==> src/rtl/gear_ecu_pkg.sv <==
// Shared definitions for the GeAr error-correction stage: FSM encoding and
// segment geometry helpers used by both the GeAr block and the ECU.
package gear_ecu_pkg;

    typedef enum logic [1:0] {
        ST_IDLE    = 2'd0,
        ST_DETECT  = 2'd1,
        ST_CORRECT = 2'd2,
        ST_DONE    = 2'd3
    } state_t;

    // Number of sub-adders in a GeAr(N, R, P) adder.
    function automatic int num_sub(input int n, input int r, input int p);
        return (n - r - p) / r + 1;
    endfunction

    function automatic bit geom_ok(input int n, input int r, input int p);
        return (r > 0) && ((n - r - p) % r == 0) && (num_sub(n, r, p) >= 2);
    endfunction

    // Lowest result bit (0-based) of segment j, j = 2..K.
    function automatic int seg_lo(input int j, input int r, input int p);
        return (j - 1) * r + p;
    endfunction

endpackage

==> src/rtl/gear_ecu_gear.sv <==
// GeAr(N, R, P) approximate adder: the first sub-adder is exact, each later
// sub-adder predicts its carry-in from P overlap bits and keeps its top R bits.
module gear_ecu_gear
    import gear_ecu_pkg::*;
#(
    parameter int N = 16,
    parameter int R = 2,
    parameter int P = 6
) (
    input  logic [N-1:0] a,
    input  logic [N-1:0] b,
    input  logic         cin,
    output logic [N-1:0] sum,
    output logic         cout
);

    localparam int K = num_sub(N, R, P);

    assign sum[R+P-1:0] = a[R+P-1:0] + b[R+P-1:0] + {{(R+P-1){1'b0}}, cin};

    for (genvar j = 2; j <= K; j++) begin : g_sub
        localparam int LO = (j - 1) * R;
        localparam int OL = seg_lo(j, R, P);
        if (j < K) begin : g_mid
            assign sum[OL +: R] = R'(({1'b0, a[LO +: R+P]} + {1'b0, b[LO +: R+P]}) >> P);
        end else begin : g_last
            // Only the last sub-adder's carry leaves the adder.
            assign {cout, sum[OL +: R]} =
                (R+1)'(({1'b0, a[LO +: R+P]} + {1'b0, b[LO +: R+P]}) >> P);
        end
    end

endmodule

==> src/rtl/gear_ecu.sv <==
// Sequential error detection/correction behind a GeAr adder: registers the
// approximate sum, then optionally ripples the exact carry one segment per cycle.
module gear_ecu
    import gear_ecu_pkg::*;
#(
    parameter int N     = 16,
    parameter int R     = 2,
    parameter int P     = 6,
    parameter int CNT_W = 16,
    localparam int K    = num_sub(N, R, P)
) (
    input  logic             CLK,
    input  logic             RST,
    input  logic             CORRECT_EN,
    input  logic             CNT_CLR,
    input  logic             IN_VALID,
    output logic             IN_READY,
    input  logic [N-1:0]     A,
    input  logic [N-1:0]     B,
    input  logic             CIN,
    output logic             OUT_VALID,
    input  logic             OUT_READY,
    output logic [N-1:0]     SUM,
    output logic             COUT,
    output logic [N-1:0]     APPROX_SUM,
    output logic [K-2:0]     ERR_FLAGS,
    output logic             ERROR,
    output logic [CNT_W-1:0] ERR_CNT,
    output logic [1:0]       DBG_STATE
);

    localparam int JW = $clog2(K + 1);

    if (!geom_ok(N, R, P)) begin : g_bad_geometry
        $error("gear_ecu: N-R-P must be a multiple of R and give at least two sub-adders");
    end

    // Handshake: a transfer happens on a rising edge where valid and ready are both 1.
    state_t             state_q, state_d;
    logic [N-1:0]       a_q, b_q, sum_q, approx_q;
    logic               cin_q, mode_q, carry_q, cout_q;
    logic [JW-1:0]      seg_j;
    logic [K-2:0]       flags_q;
    logic [CNT_W-1:0]   err_cnt_q;
    logic [N-1:0]       gear_sum;
    logic               gear_cout, seg1_carry, seg_c;
    logic [R-1:0]       a_seg, b_seg, ap_seg, seg_s;

    gear_ecu_gear #(.N(N), .R(R), .P(P)) u_gear (
        .a    (a_q),
        .b    (b_q),
        .cin  (cin_q),
        .sum  (gear_sum),
        .cout (gear_cout)
    );

    assign seg1_carry = 1'(({1'b0, a_q[R+P-1:0]} + {1'b0, b_q[R+P-1:0]}
                            + {{(R+P){1'b0}}, cin_q}) >> (R+P));

    always_comb begin
        a_seg  = '0;
        b_seg  = '0;
        ap_seg = '0;
        for (int j = 2; j <= K; j++) begin
            if (seg_j == JW'(j)) begin
                a_seg  = a_q[seg_lo(j, R, P) +: R];
                b_seg  = b_q[seg_lo(j, R, P) +: R];
                ap_seg = approx_q[seg_lo(j, R, P) +: R];
            end
        end
        {seg_c, seg_s} = {1'b0, a_seg} + {1'b0, b_seg} + {{R{1'b0}}, carry_q};
    end

    always_ff @(posedge CLK or posedge RST) begin
        if (RST) state_q <= ST_IDLE;
        else     state_q <= state_d;
    end

    always_comb begin
        state_d   = state_q;
        IN_READY  = 1'b0;
        OUT_VALID = 1'b0;
        case (state_q)
            ST_IDLE: begin
                IN_READY = 1'b1;
                if (IN_VALID) state_d = ST_DETECT;
            end
            ST_DETECT:  state_d = mode_q ? ST_CORRECT : ST_DONE;
            ST_CORRECT: if (seg_j == JW'(K)) state_d = ST_DONE;
            ST_DONE: begin
                OUT_VALID = 1'b1;
                if (OUT_READY) state_d = ST_IDLE;
            end
            default: state_d = ST_IDLE;
        endcase
    end

    always_ff @(posedge CLK or posedge RST) begin
        if (RST) begin
            a_q      <= '0;
            b_q      <= '0;
            cin_q    <= 1'b0;
            mode_q   <= 1'b0;
            sum_q    <= '0;
            approx_q <= '0;
            cout_q   <= 1'b0;
            carry_q  <= 1'b0;
            flags_q  <= '0;
            seg_j    <= '0;
        end else begin
            case (state_q)
                ST_IDLE: if (IN_VALID) begin
                    a_q    <= A;
                    b_q    <= B;
                    cin_q  <= CIN;
                    mode_q <= CORRECT_EN;
                end
                ST_DETECT: begin
                    approx_q <= gear_sum;
                    sum_q    <= gear_sum;
                    cout_q   <= gear_cout;
                    carry_q  <= seg1_carry;
                    flags_q  <= '0;
                    seg_j    <= JW'(2);
                end
                ST_CORRECT: begin
                    // Overwrite one segment with its exact value and flag any difference.
                    for (int j = 2; j <= K; j++) begin
                        if (seg_j == JW'(j)) begin
                            sum_q[seg_lo(j, R, P) +: R] <= seg_s;
                            flags_q[j-2]                <= (seg_s != ap_seg);
                        end
                    end
                    carry_q <= seg_c;
                    seg_j   <= seg_j + JW'(1);
                    if (seg_j == JW'(K)) cout_q <= seg_c;
                end
                default: ;
            endcase
        end
    end

    always_ff @(posedge CLK or posedge RST) begin
        if (RST)
            err_cnt_q <= '0;
        else if (CNT_CLR)
            err_cnt_q <= '0;
        else if (state_q == ST_DONE && OUT_READY && ERROR && err_cnt_q != '1)
            err_cnt_q <= err_cnt_q + CNT_W'(1);
    end

    assign SUM        = sum_q;
    assign COUT       = cout_q;
    assign APPROX_SUM = approx_q;
    assign ERR_FLAGS  = flags_q;
    assign ERROR      = |flags_q;
    assign ERR_CNT    = err_cnt_q;
    assign DBG_STATE  = state_q;

endmodule

==> config.mk <==
export PLATFORM = ihp-sg13g2
export DESIGN_NAME = gear_ecu
export DESIGN_NICKNAME = d
export VERILOG_FILES = /design/src/rtl/gear_ecu_pkg.sv /design/src/rtl/gear_ecu_gear.sv /design/src/rtl/gear_ecu.sv
export SDC_FILE = /design/constraint.sdc
export NUM_CORES = 1
export LEC_CHECK = 0
export BUFFER_PORTS_ARGS = -buffer_cell sg13g2_buf_2
export CAP_MARGIN = 10
export CORE_MARGIN = 20
export CORE_UTILIZATION = 49
export CTS_CLUSTER_SIZE = 8
export DETAILED_ROUTE_END_ITERATION = 16
export GPL_ROUTABILITY_DRIVEN = 0
export PLACE_DENSITY_LB_ADDON = 0.12
export SLEW_MARGIN = 0
export SYNTH_ARGS = -nofsm -noshare
export SYNTH_HDL_FRONTEND = slang
export SYNTH_SLANG_ARGS = --single-unit
==> constraint.sdc <==
create_clock -name CLK -period 4.22 [get_ports CLK]
set_input_delay 0.844 -clock CLK [delete_from_list [all_inputs] [get_ports CLK]]
set_output_delay 0.844 -clock CLK [all_outputs]
set_load 0.03 [all_outputs]
Word-level counts from Yosys, hierarchy flattened
Index checks and enable logic that the tools add are counted.
- $add $sub $neg: 12
- equality and inequality tests: 15
- mux-type cells: 35
- reductions and logical operators: 13
- operators by type and width (cell ; count):
    $mux 2 ; 19
    $add 8x8->8 ; 4
    $mux 16 ; 2
    $add 8x8->9 ; 2
    $add 16x1->16 const B ; 1
    $ne 16x16->1 const B ; 1
    $pmux 8 s2 ; 1
    $ne 2x2->1 const B ; 6
    $reduce_and 2->1 ; 5
    $add 9x1->9 ; 1
    $add 8x1->8 ; 1
    $mux 1 ; 8
    $pmux 2 s4 ; 1
    $pmux 4 s2 ; 1
    $eq 3x2->1 const B ; 2
    $eq 3x3->1 const B ; 2
    $pmux 3 s2 ; 1
    $eq 2x2->1 const B ; 2
    $pmux 1 s2 ; 2
    $reduce_bool 2->1 ; 2
    $reduce_or 4->1 ; 1
    $add 2x2->3 ; 1
    $add 3x1->3 ; 1
    $add 3x1->3 const B ; 1
    other kinds (5) ; 7
- bits in registers: 93
- output and inout bits: 58
- logic and storage cells: 94

Logic depth before layout (Yosys ltp)
Gate-level depths: netlist of the first run.
- word-level depth: 10
- mapped depth: 10

By module
Synthesis of the first run repeated with hierarchy kept, for this count alone.
- cell total of the unflattened synthesis: 568
- area total of the unflattened synthesis: 9528.7 sq um
- modules (own cells, without submodules) (module ; instances ; cells each ; area an instance (sq um)):
    gear_ecu ; 1 ; 404 ; 7852.3
    gear_ecu_gear ; 1 ; 164 ; 1676.4

Worst setup path after synthesis of the first run
Ideal clock, no wire load.
- path kind: flip-flop to output port
- from: reg state_q[0] (netlist: DBG_STATE[0])
- to: out OUT_VALID
- data arrival time: 901 ps
- data required time: 3376 ps
- slack: 2475 ps
- stages on the path, launching flop included: 5
- cells stage by stage: dfrbpq_1 -> buf_2 -> inv_1 -> buf_1 -> nor2_1
- longest elaborated chain between the ends: 2
- ends and longest elaborated chain (what ; line ; RTL):
    start: declaration ; gear_ecu.sv:39 ; state_t state_q, state_d;
    start signal: assignment ; gear_ecu.sv:76 ; else state_q <= state_d;
    $eq 2x2->1 ; gear_ecu.sv:83 ; case (state_q)
    $mux 1 ; gear_ecu.sv:83 ;
    end: declaration ; gear_ecu.sv:21 ; output logic OUT_VALID,
No other way between the ends.

Final worst setup path of the first run
- from: reg state_q[1] (netlist: DBG_STATE[1])
- to: out IN_READY
- longest elaborated chain between the ends: 2
- ends and longest elaborated chain (what ; line ; RTL):
    $logic_not 2->1 ; gear_ecu.sv:83 ;
    $mux 1 ; gear_ecu.sv:83 ;
    end: declaration ; gear_ecu.sv:17 ; output logic IN_READY,
No other way between the ends.

==> results summary, run 1 <==
The number of placement rows came out at 34. The path with the worst hold slack has its endpoint at SUM[3]. The setup slack of the worst register-to-register path is 2480 ps. By startpoint and endpoint, the worst setup path is classified as reg2out. The worst register-to-register path has a depth of 9.

The pin count of the biggest net entering global routing is 17. The total wire length after detailed routing is 16.9 mm. The data required time of the worst path is 3380 ps. Per report_power, the combinational group accounts for 41.0% of the total. The wire length of the first global-routing pass is 27.1 mm. The post-synthesis sequential element count is 85. The count of nets left with antenna violations once routing finished came out at 0. The clock transition at the register clock pins on the worst setup and hold paths after CTS came out at 30 ps.

The number of max-fanout violations in the final report was 1. The maximum ir drop on the vdd rail is 7.03 mV. The arrival time at the worst endpoint is 970 ps. In this run the cell area of the synthesized design comes to 8810 sq um. The area of the die came out at 30300 sq um.

The setup fix buffers added after clock tree synthesis is 0. The sum of Metal3 wire segment lengths after detailed routing is 7.68 mm. The tightest min-delay check is of the reg2reg type. The setup total negative slack came out at 0 ps. The pin slew with the least headroom to its limit is 326 ps.

The post-synthesis cell type count is 36. The fraction of layout cells with a size suffix above 1 is 18.9%. The count of buffer and inverter cells on the critical path is 3. The post-place setup slack is 2190 ps. The total non-filler cell area in the finished layout came out at 9910 sq um.

The count of H-tree levels built during CTS came out at 4. The fraction of Metal2 tracks used by global routing came out at 19.0%. Setup repair after global routing left no endpoint under its margin. Of all nets on the critical path, the largest fanout is 6.

The number of fill cells in the layout came out at 932. Across the run, the number of max-cap violations was 0. The total clock sinks is 85. The area added between synthesis and finish is 12.5%.

The peak-usage layer in the global routing report is Metal2. The final net count came out at 670. The multi-input combinational cells in the finished layout cover a total of 4020 sq um. The net load switching power came out at 0.00136 W. The height of the chip is 174 um. The later pin in the worst-skew pair is clocked with a latency of 330 ps. The setup-violating endpoint count in the final report is 0. The switching fraction of total power is 35.3%.

The final reports fail on max-fanout violations. For this design the static power due to leakage is 514 nW. The signal on the critical path passes through inv_1, nand2_1, inv_2, buf_2. In the global route stage, Metal3 resource usage came out at 12.5%. The die span in x is 174 um. The worst setup slack after layout came out at 2410 ps. The via count of the first global-routing pass is 4141.

The quantity of I/O buffers inserted on ports came out at 96. The cell family contributing the most delay on the critical path is buffers and inverters. In this run the deepest clock path goes through 2 buffers. The worst setup path is captured at an output pin. Dividing total power by cell area gives a power density of 389 nW/um^2.

Leaving out fill and tap cells, the most frequent cells in the layout are sg13g2_buf_2, sg13g2_dfrbpq_1, sg13g2_nand2_1. Counting instances, the worst hold path has a depth of 2. The design draws 0.00386 W. Global routing used 7.69% of the available tracks. The max-slew violation total from the final report came out at 0. The endpoint of the worst-slack reg-to-reg timing path is ERR_FLAGS[1]. The total overflow reported by the global router came out at 0. In the finished design, the share of the clock period the worst path needs comes to 42.9%. The first-pass iteration count of the detailed router came out at 4. The run finished, with violations left. The placed standard-cell area is 9460 sq um.

The via count of the routed design is 3911. Global routing consumed, on the Metal4 layer, 0% of the routing resources. The detail-routed via count per cell is 6.11.

Subtracting the final worst setup slack from the clock period gives 1810 ps. The biggest area contributor in the post-synthesis netlist is sg13g2_dfrbpq_1. The number of nets handed over by synthesis was 562. The area of the core came out at 17200 sq um. The peak clock frequency supported by timing is 552 MHz.

The internal portion of the total power is 0.00250 W. The detailed-route DRC error count came out at 0. The starting density of the core came out at 51.2%.

The Metal4 wirelength from detailed routing is 307 um. The relative slew slack is 87.0%. The relative contribution of the clock network to total power came out at 13.2%.

The startpoint of the worst register-to-register path is seg_j[0]. The initial antenna violation count is 0. The library cell contributing the largest single delay on the critical path is sg13g2_dfrbpq_1. TritonCTS built the clock tree. The count of cells resized by post-cts repair came out at 0. The number of DRC markers in iteration 0 is 216. The synthesized netlist cell count is 523. The final hold violation count came out at 0. The placed wire-length estimate after detailed placement came out at 13.4 mm. The number of placed I/O pins is 97.

The number of buffers created by CTS is 17. In this design, the stage delay of the slowest critical-path cell is 210 ps. STA classifies the critical path startpoint as a flop.

The core utilization of the finished layout came out at 57.6%. The hold-fix buffer count after cts came out at 0. For this run, the number of Yosys warnings is 1.

Summing the sequential cell areas from Yosys gives 47.2% of the chip area. Per report_power, the sequential group accounts for 45.8% of the total. The routed wirelength normalized by instance count is 26.4 um.

Clock skew on the completed layout was measured at 6.32 ps. The mean post-synth cell area came out at 16.9 sq um. The number of antenna repair diodes came out at 0. By area the synthesized netlist is led by sg13g2_dfrbpq_1, sg13g2_mux2_1, sg13g2_xnor2_1, sg13g2_o21ai_1, sg13g2_nand2_1.

The library cell used most frequently in the layout, excluding fill and tap cells, is sg13g2_buf_2. The tree is rooted in a sg13g2_buf_4. The area taken by flip-flops and latches is 4160 sq um. Across the placement rows, the number of tap cells is 0.

The area share of the largest cell type after synthesis is 47.2%. The Metal2 routed wirelength after detailed routing came out at 8.92 mm. In this run the most critical hold path is launched from SUM[3].
-- tightest hold or removal path, stage by stage, from the launching register on --
cell	delay [ps]
sg13g2_dfrbpq_1	190
sg13g2_nand2_1	40
sg13g2_o21ai_1	40
-- metrics by stage --
step,cells,hold WS (ps)
floorplan,523,299
global placement,612,282
CTS,640,303
global route,640,328
detailed placement,612,290
finish,640,301
-- layout make-up --
| cell class | count | share of cell area [%] |
|---|---|---|
| multi-input cells | 368 | 40.5 |
| flip-flops and latches | 85 | 42.0 |
| repair buffers | 130 | 11.3 |
| inverters | 29 | 1.61 |
| clock inverters | 11 | 0.604 |
| clock buffers | 17 | 3.95 |
-- cells in the mapped netlist, drive strengths merged --
| master | n |
|---|---|
| inv | 29 |
| buf | 41 |
| a221oi | 9 |
| or2 | 2 |
| or4 | 2 |
| dfrbpq | 85 |
| nand2b | 4 |
| mux4 | 1 |
| mux2 | 43 |
| nor4 | 4 |
| xnor2 | 30 |
| nand2 | 55 |
| nand4 | 2 |
| nor2 | 51 |
| a22oi | 17 |
| nor3 | 7 |
| nand3 | 18 |
| or3 | 1 |
| nand3b | 1 |
| a21oi | 24 |
| a21o | 5 |
| nor2b | 9 |
| xor2 | 17 |
| o21ai | 45 |
| and2 | 13 |
| and3 | 8 |
-- registers in the layout, summed over array words and instances, names as in the netlist --
| name | cells |
|---|---|
| cin_q | 1 |
| mode_q | 1 |
| seg_j | 3 |
| carry_q | 1 |
| ERR_CNT | 16 |
| ERR_FLAGS | 4 |
| COUT | 1 |
| APPROX_SUM | 9 |
| SUM | 15 |
| a_q | 16 |
| b_q | 16 |
| DBG_STATE | 2 |
-- routing by layer --
layer | part of all wire, % | up-vias
Metal1 | - | 2064
Metal2 | 53 | 1786
Metal3 | 45 | 61
Metal4 | 1.8 | 0
Metal5 | 0 | -
-- how the worst max path moves through the flow --
| stage | startpoint | endpoint | slack, ps | depth (start not counted) |
|---|---|---|---|---|
| 2_1_floorplan | RST | APPROX_SUM[10] | 1700 | 1 |
| 3_3_place_gp | RST | SUM[14] | 2220 | 6 |
| 3_5_place_dp | RST | SUM[14] | 2190 | 6 |
| 4_1_cts | DBG_STATE[1] | IN_READY | 2400 | 4 |
| 5_1_grt | DBG_STATE[1] | IN_READY | 2290 | 4 |
| 6_report | DBG_STATE[1] | IN_READY | 2410 | 4 |
-- power by group through the flow --
stage | clock network, W | logic, W | registers (W)
3_3_place_gp | 0 | 0.00157 | 0.00177
4_1_cts | 0.000521 | 0.00159 | 0.00177
2_1_floorplan | 0 | 0.00123 | 0.00178
3_5_place_dp | 0 | 0.00158 | 0.00178
5_1_grt | 0.000553 | 0.00175 | 0.00181
6_report | 0.000511 | 0.00158 | 0.00177
-- kinds of logic after synthesis --
group,synth area share (%)
compound gates,11.4
xor+xnor,7.74
buf+inv,7.16
flops,47.2
mux,9.30
simple gates,17.1
Power figures use the tool's default switching activity.
==> inputs of run 2 (changes only) <==
==> constraint.sdc (replaced) <==
create_clock -name CLK -period 1.6 [get_ports CLK]
set_input_delay 0.32 -clock CLK [delete_from_list [all_inputs] [get_ports CLK]]
set_output_delay 0.32 -clock CLK [all_outputs]
set_load 0.03 [all_outputs]
==> run 2 against run 1 <==
The flow still finishes with violations (max-fanout violations). Final cell count rose by 3.0%. Combinational power rose to 2.8 times the previous value. Highest routed layer unchanged. Hold slack got worse by 190 ps. First-iteration DRC count fell by 16%. Die area did not move. Largest cell class unchanged. Utilization rose by 1.1 points.
==> results summary, run 2 (synthesis gave the netlist of run 1 again) <==
The worst register-to-register path begins at b_q[10]. The number of placed I/O pins is 97 (unchanged). The max-slew violation total from the final report is 0 (unchanged). The portion of the clock cycle consumed by the worst path in the final layout is 92.1%. The area of the die came out at 30300 sq um (unchanged). The total overflow reported by the global router is 0 (unchanged). The buffer depth of the longest clock path was 2 (unchanged).

The height of the chip came out at 174 um (unchanged). The quantity of I/O buffers inserted on ports was 96 (unchanged). The area of the core came out at 17200 sq um (unchanged).

The starting density of the core came out at 51.2% (unchanged). The post-route clock skew came out at 5.27 ps (-1.06 ps). The setup total negative slack is 0 ps (unchanged).

The detailed-route DRC error count is 0 (unchanged). The wire length of the first global-routing pass came out at 27.3 mm (+0.61%). The placed wire-length estimate after detailed placement was 13.7 mm (+2.3%). The number of fill cells in the layout was 935 (+0.32%). The clock transition at the register clock pins on the worst setup and hold paths after CTS came out at 30 ps (about the same).

The power per standard cell area came out at 1030 nW/um^2 (+160%). The pin slew with the least headroom to its limit came out at 327 ps (+1.80 ps). Based on the critical path, the design can be clocked at up to 678 MHz.

The worst setup path is launched from a flop. The routed wirelength normalized by instance count is 26.1 um (-1.2%). The arrival time at the worst endpoint is 1680 ps (+710 ps). The number of buffers created by CTS was 17 (unchanged). The endpoint of the most critical setup path is APPROX_SUM[15]. The count of H-tree levels built during CTS is 4 (unchanged). The library cell used most frequently in the layout, excluding fill and tap cells, is sg13g2_buf_2. The area added between synthesis and finish came out at 14.6%. The via count of the routed design is 3951 (+1.0%). The total non-filler cell area in the finished layout came out at 10100 sq um (+1.9%).

The post-layout instance count excluding filler cells came out at 659 (+3.0%). The worst setup slack after layout came out at 126 ps (-2280 ps). The tightest min-delay check is of the in2reg type. The die span in x is 174 um (unchanged).

The maximum net fanout on the critical path was 6 (unchanged). The setup-violating endpoint count in the final report is 0 (unchanged). The maximum ir drop on the vdd rail is 17.5 mV (+150%). The total wire length after detailed routing came out at 17.2 mm (+1.8%). The depth of the worst register-to-register path is 10 (+1). The via count of the first global-routing pass is 4044 (-2.3%). The number of cells in the design after placement is 624 (+2.0%). The data required time of the worst path is 1810 ps (-1570 ps).

The leakage power summed over all cells was 504 nW (-2.0%). The inserted tap cell count came out at 0 (unchanged). The clock tree from TritonCTS is done.

The buffer cell driving the clock tree root is sg13g2_buf_4. In this run the worst setup path begins at b_q[10]. The pin count of the biggest net entering global routing is 17 (unchanged). The post-route antenna net violation count came out at 0 (unchanged). The all-layer global routing usage came out at 7.78% (+0.084 points).

The detail-routed via count per cell came out at 6.00 (-1.9%). The critical path in this run is classified as reg2reg. STA classifies the critical path endpoint as a flop. The initial antenna violation count is 0 (unchanged). The max-capacitance violation count is 0 (unchanged).

The fraction of layout cells with a size suffix above 1 came out at 20.3% (+1.4 points). Leaving out fill and tap cells, the most frequent cells in the layout are sg13g2_buf_2, sg13g2_dfrbpq_1, sg13g2_nand2_1. The number of DRC markers in iteration 0 is 182 (-16%). The total clock sinks came out at 85 (unchanged).

The number of max-fanout violations in the final report came out at 1 (unchanged). The relative slew slack came out at 86.9% (about the same). The setup slack of the worst register-to-register path came out at 130 ps (-2350 ps). The endpoint identified for the worst register-to-register timing path is APPROX_SUM[15]. The final hold violation count was 0 (unchanged). The post-layout minimum cycle time came out at 1470 ps.

The number of antenna repair diodes is 0 (unchanged). The checks that failed: max-fanout violations. The run finished, with violations left. Setup repair after global routing left no endpoint under its margin. The first-pass iteration count of the detailed router came out at 4 (unchanged).

The placed standard-cell area is 9580 sq um (+1.3%). The clock network latency to the later pin of the worst-skew pair is 340 ps (about the same). The post-place setup slack is 24.2 ps (-2170 ps). The final net count came out at 689 (+2.8%). The number of placement rows is 34 (unchanged).
[run 2: area by class of cell]
cell class | instances | area (sq um) | area share [%]
flip-flops and latches | 85 | 4170 | 41.2
multi-input cells | 368 | 4030 | 39.9
repair buffers | 149 | 1290 | 12.8
clock buffers | 17 | 392 | 3.88
inverters | 29 | 161 | 1.60
clock inverters | 11 | 59.9 | 0.593
[run 2: critical path, cell delays in order, from the launching register on]
cell	delay [ps]
sg13g2_dfrbpq_1	220
sg13g2_buf_1	160
sg13g2_nor2_1	120
sg13g2_nor4_1	180
sg13g2_a21oi_1	140
sg13g2_a21oi_1	100
sg13g2_o21ai_1	80
sg13g2_buf_2	100
sg13g2_xnor2_1	90
sg13g2_nand2_1	100
sg13g2_o21ai_1	50
[run 2: layer usage]
metal,vias to the layer above,wire length [um],GRT usage [%]
Metal1,2098,-,-
Metal2,1794,8970,19.2
Metal3,59,7890,12.7
Metal4,0,343,0
Metal5,-,0,0
[run 2: report_power, final]
group | internal, W | total [W] | switching, W
logic | 0.00192 | 0.00440 | 0.00248
registers | 0.00403 | 0.00464 | 0.000605
clock network | 0.000775 | 0.00134 | 0.000560
[run 2: how the worst min path moves through the flow]
stage                   start  slack [ps]  depth (start not counted)             end
3_3_place_gp           SUM[0]         290                          2          SUM[0]
4_1_cts               CNT_CLR         100                          2     ERR_CNT[15]
3_5_place_dp   APPROX_SUM[10]         290                          2  APPROX_SUM[10]
2_1_floorplan          mode_q         300                          1          mode_q
5_1_grt               CNT_CLR          90                          2     ERR_CNT[14]
6_report              CNT_CLR         110                          2     ERR_CNT[15]
[run 2: repair_timing]
action,CTS,global route
setup endpoints to repair,0,9
hold buffers,0,0
setup buffers,0,7
hold endpoints to repair,0,0
resized for setup,0,3
[run 2: per-stage QoR]
| step | hold slack (ps) | utilization (%) | power, W |
|---|---|---|---|
| 2_1_floorplan | 299 | - | 0.00793 |
| 3_3_place_gp | 288 | 55.7 | 0.00888 |
| 3_5_place_dp | 295 | 55.7 | 0.00896 |
| 4_1_cts | 98.6 | 58.3 | 0.0103 |
| 5_1_grt | 89.7 | 58.7 | 0.0110 |
| 6_report | 113 | 58.7 | 0.0104 |
==> inputs of run 3 (changes only) <==
--- a/config.mk
+++ b/config.mk
@@ -5,14 +5,14 @@
 export SDC_FILE = /design/constraint.sdc
 export NUM_CORES = 1
 export LEC_CHECK = 0
-export BUFFER_PORTS_ARGS = -buffer_cell sg13g2_buf_2
 export CAP_MARGIN = 10
-export CORE_MARGIN = 20
+export CORE_MARGIN = 22
 export CORE_UTILIZATION = 49
 export CTS_CLUSTER_SIZE = 8
 export DETAILED_ROUTE_END_ITERATION = 16
+export DONT_BUFFER_PORTS = 1
 export GPL_ROUTABILITY_DRIVEN = 0
-export PLACE_DENSITY_LB_ADDON = 0.12
+export PLACE_DENSITY = 0.79
 export SLEW_MARGIN = 0
 export SYNTH_ARGS = -nofsm -noshare
 export SYNTH_HDL_FRONTEND = slang
==> run 3 against run 2 <==
The run still ends with max-fanout violations unresolved. Global-route usage down 0.46 points. Sequential power up 9.5%. Flip-flop and latch count unchanged. Die area up 4.6%. Register-to-register slack worse by 40 ps. Via count down 3.9%. Setup slack worse by 41 ps. Maximum frequency down 2.7%. Largest cell class unchanged. Highest routed layer unchanged.
==> results summary, run 3 (synthesis gave the netlist of run 1 again) <==
The quantity of I/O buffers inserted on ports is 0 (-100%). The number of cells on the worst hold path is 1 (-1). The overall power after layout is 0.0100 W (-3.6%). The power per standard cell area is 1080 nW/um^2 (+5.0%).

The most common cell after layout, fill and taps aside is sg13g2_dfrbpq_1. The top cell types in the final layout, fill and taps aside, are sg13g2_dfrbpq_1, sg13g2_buf_1, sg13g2_nand2_1. The pin slew with the least headroom to its limit was 369 ps (+41.3 ps). The minimum hold slack came to 37.2 ps (-75.9 ps). The total non-filler cell area in the finished layout came to 9280 sq um (-8.2%). The total overflow reported by the global router is 0 (unchanged). The routed wirelength normalized by instance count came out at 29.4 um (+13%).

The buffer depth of the longest clock path is 2 (unchanged). The detailed-route DRC error count came out at 0 (unchanged). The flow ran to the end, but the final reports show violations. The data required time of the worst path came out at 1800 ps (about the same).

The arrival time at the worst endpoint is 1720 ps (+40 ps). The initial antenna violation count came out at 0 (unchanged). The total wire length after detailed routing came to 16.9 mm (-1.7%).

The count of H-tree levels built during CTS was 4 (unchanged). The wire length of the first global-routing pass was 25.9 mm (-4.8%). The total clock sinks came to 85 (unchanged). The depth of the worst register-to-register path came out at 9 (-1).

The checks that failed: max-fanout violations. The leakage power summed over all cells came out at 581 nW (+15%). The tightest min-delay check is of the in2reg type. The setup-violating endpoint count in the final report was 0 (unchanged). The portion of the clock cycle consumed by the worst path in the final layout came out at 94.7% (+2.6 points). The setup total negative slack is 0 ps (unchanged). The maximum ir drop on the vdd rail is 20.4 mV (+17%).

The clock network latency to the later pin of the worst-skew pair came to 330 ps (about the same). The number of max-fanout violations in the final report is 1 (unchanged). The max-capacitance violation count came out at 0 (unchanged). The post-layout minimum cycle time is 1520 ps (+40.9 ps). The setup slack of the worst register-to-register path came out at 80 ps (-40 ps). The placed standard-cell area is 8790 sq um (-8.3%). The fraction of layout cells with a size suffix above 1 was 5.75% (-15 points). The critical path is of the reg2reg type. The number of placed I/O pins came out at 97 (unchanged). The type of destination of the critical path is a flop. The peak clock frequency supported by timing is 660 MHz (-2.7%). The number of fill cells in the layout is 974 (+4.2%). The height of the chip came out at 178 um (+2.3%). The pin count of the biggest net entering global routing is 17 (unchanged). The relative slew slack is 85.3% (-1.6 points). The placed wire-length estimate after detailed placement came to 13.5 mm (-1.3%).

TritonCTS built the clock tree. The clock transition at the register clock pins on the worst setup and hold paths after CTS is 40 ps (about the same). The die span in x is 178 um (+2.3%). The all-layer global routing usage came to 7.31% (-0.46 points).

The number of antenna repair diodes was 0 (unchanged). The worst setup path is launched from a flop. Compared with the post-synthesis result, the final layout area differs by 5.23%.

The detail-routed via count per cell is 6.61 (+10%). The area of the core came to 17700 sq um (+2.9%). The number of placement rows came out at 35 (+2.9%).

The final net count came out at 604 (-12%). The first-pass iteration count of the detailed router came out at 4 (unchanged). The number of DRC markers in iteration 0 came out at 205 (+13%). The area of the die is 31700 sq um (+4.6%). The max-slew violation total from the final report came out at 0 (unchanged). The post-route antenna net violation count is 0 (unchanged).

The inserted tap cell count came to 0 (unchanged). The post-route clock skew was 3.85 ps (-1.41 ps). The maximum net fanout on the critical path came out at 8 (+2). The number of buffers created by CTS is 17 (unchanged). The buffer cell driving the clock tree root is sg13g2_buf_4. The hold-fix buffer count after cts is 0 (unchanged). The via count of the first global-routing pass came to 3734 (-7.7%).

The via count of the routed design came out at 3795 (-3.9%). The starting density of the core is 49.7% (-1.5 points). The final hold violation count came out at 0 (unchanged). The core utilization of the finished layout is 52.4% (-6.3 points).
==> run 3: timing repair <==
item / CTS / global route
setup endpoints to repair: 4 / 9
pin swaps: 1 / 4
gates resized for setup: 1 / 2
setup buffers: 1 / 3
==> run 3: final timing paths <==
kind	end	start
min in group asynchronous	SUM[9]	RST
hold / removal	ERR_CNT[15]	CNT_CLR
setup reg to reg	ERR_FLAGS[3]	seg_j[0]
setup / recovery	ERR_FLAGS[3]	seg_j[0]
hold reg to reg	mode_q	mode_q
max in group asynchronous	seg_j[1]	RST
==> run 3: critical path, cell delays in order (launching register included) <==
cell	delay (ps)
sg13g2_dfrbpq_2	240
sg13g2_buf_2	140
sg13g2_nor2_1	60
sg13g2_and3_1	90
sg13g2_or4_1	220
sg13g2_xnor2_1	110
sg13g2_xnor2_1	190
sg13g2_xor2_1	180
sg13g2_nor2_2	70
sg13g2_o21ai_1	90
==> run 3: stage by stage <==
stage	std cells	setup WS, ps
2_1_floorplan	523	227
5_1_grt	574	-5.36
3_5_place_dp	542	-28.3
4_1_cts	571	14.0
6_report	574	84.9
3_3_place_gp	542	67.5
==> run 3: final cells by class <==
| type | instances | area [sq um] | share of cell area, % |
|---|---|---|---|
| Sequential cell | 85 | 4170 | 44.9 |
| Multi-Input combinational cell | 368 | 4020 | 43.4 |
| Timing Repair Buffer | 64 | 474 | 5.11 |
| Clock buffer | 17 | 392 | 4.23 |
| Inverter | 29 | 161 | 1.74 |
| Clock inverter | 11 | 59.9 | 0.646 |
==> run 3: power by group <==
part	internal (W)	total [W]	switching [W]
clock	0.000774	0.00135	0.000573
sequential	0.00404	0.00508	0.00104
combinational	0.00162	0.00358	0.00195
==> run 3: metal layers <==
metal / global-route usage, % / wire [um]
Metal5: 0 / 0
Metal4: 0.0726 / 564
Metal3: 12.1 / 7820
Metal2: 17.7 / 8520
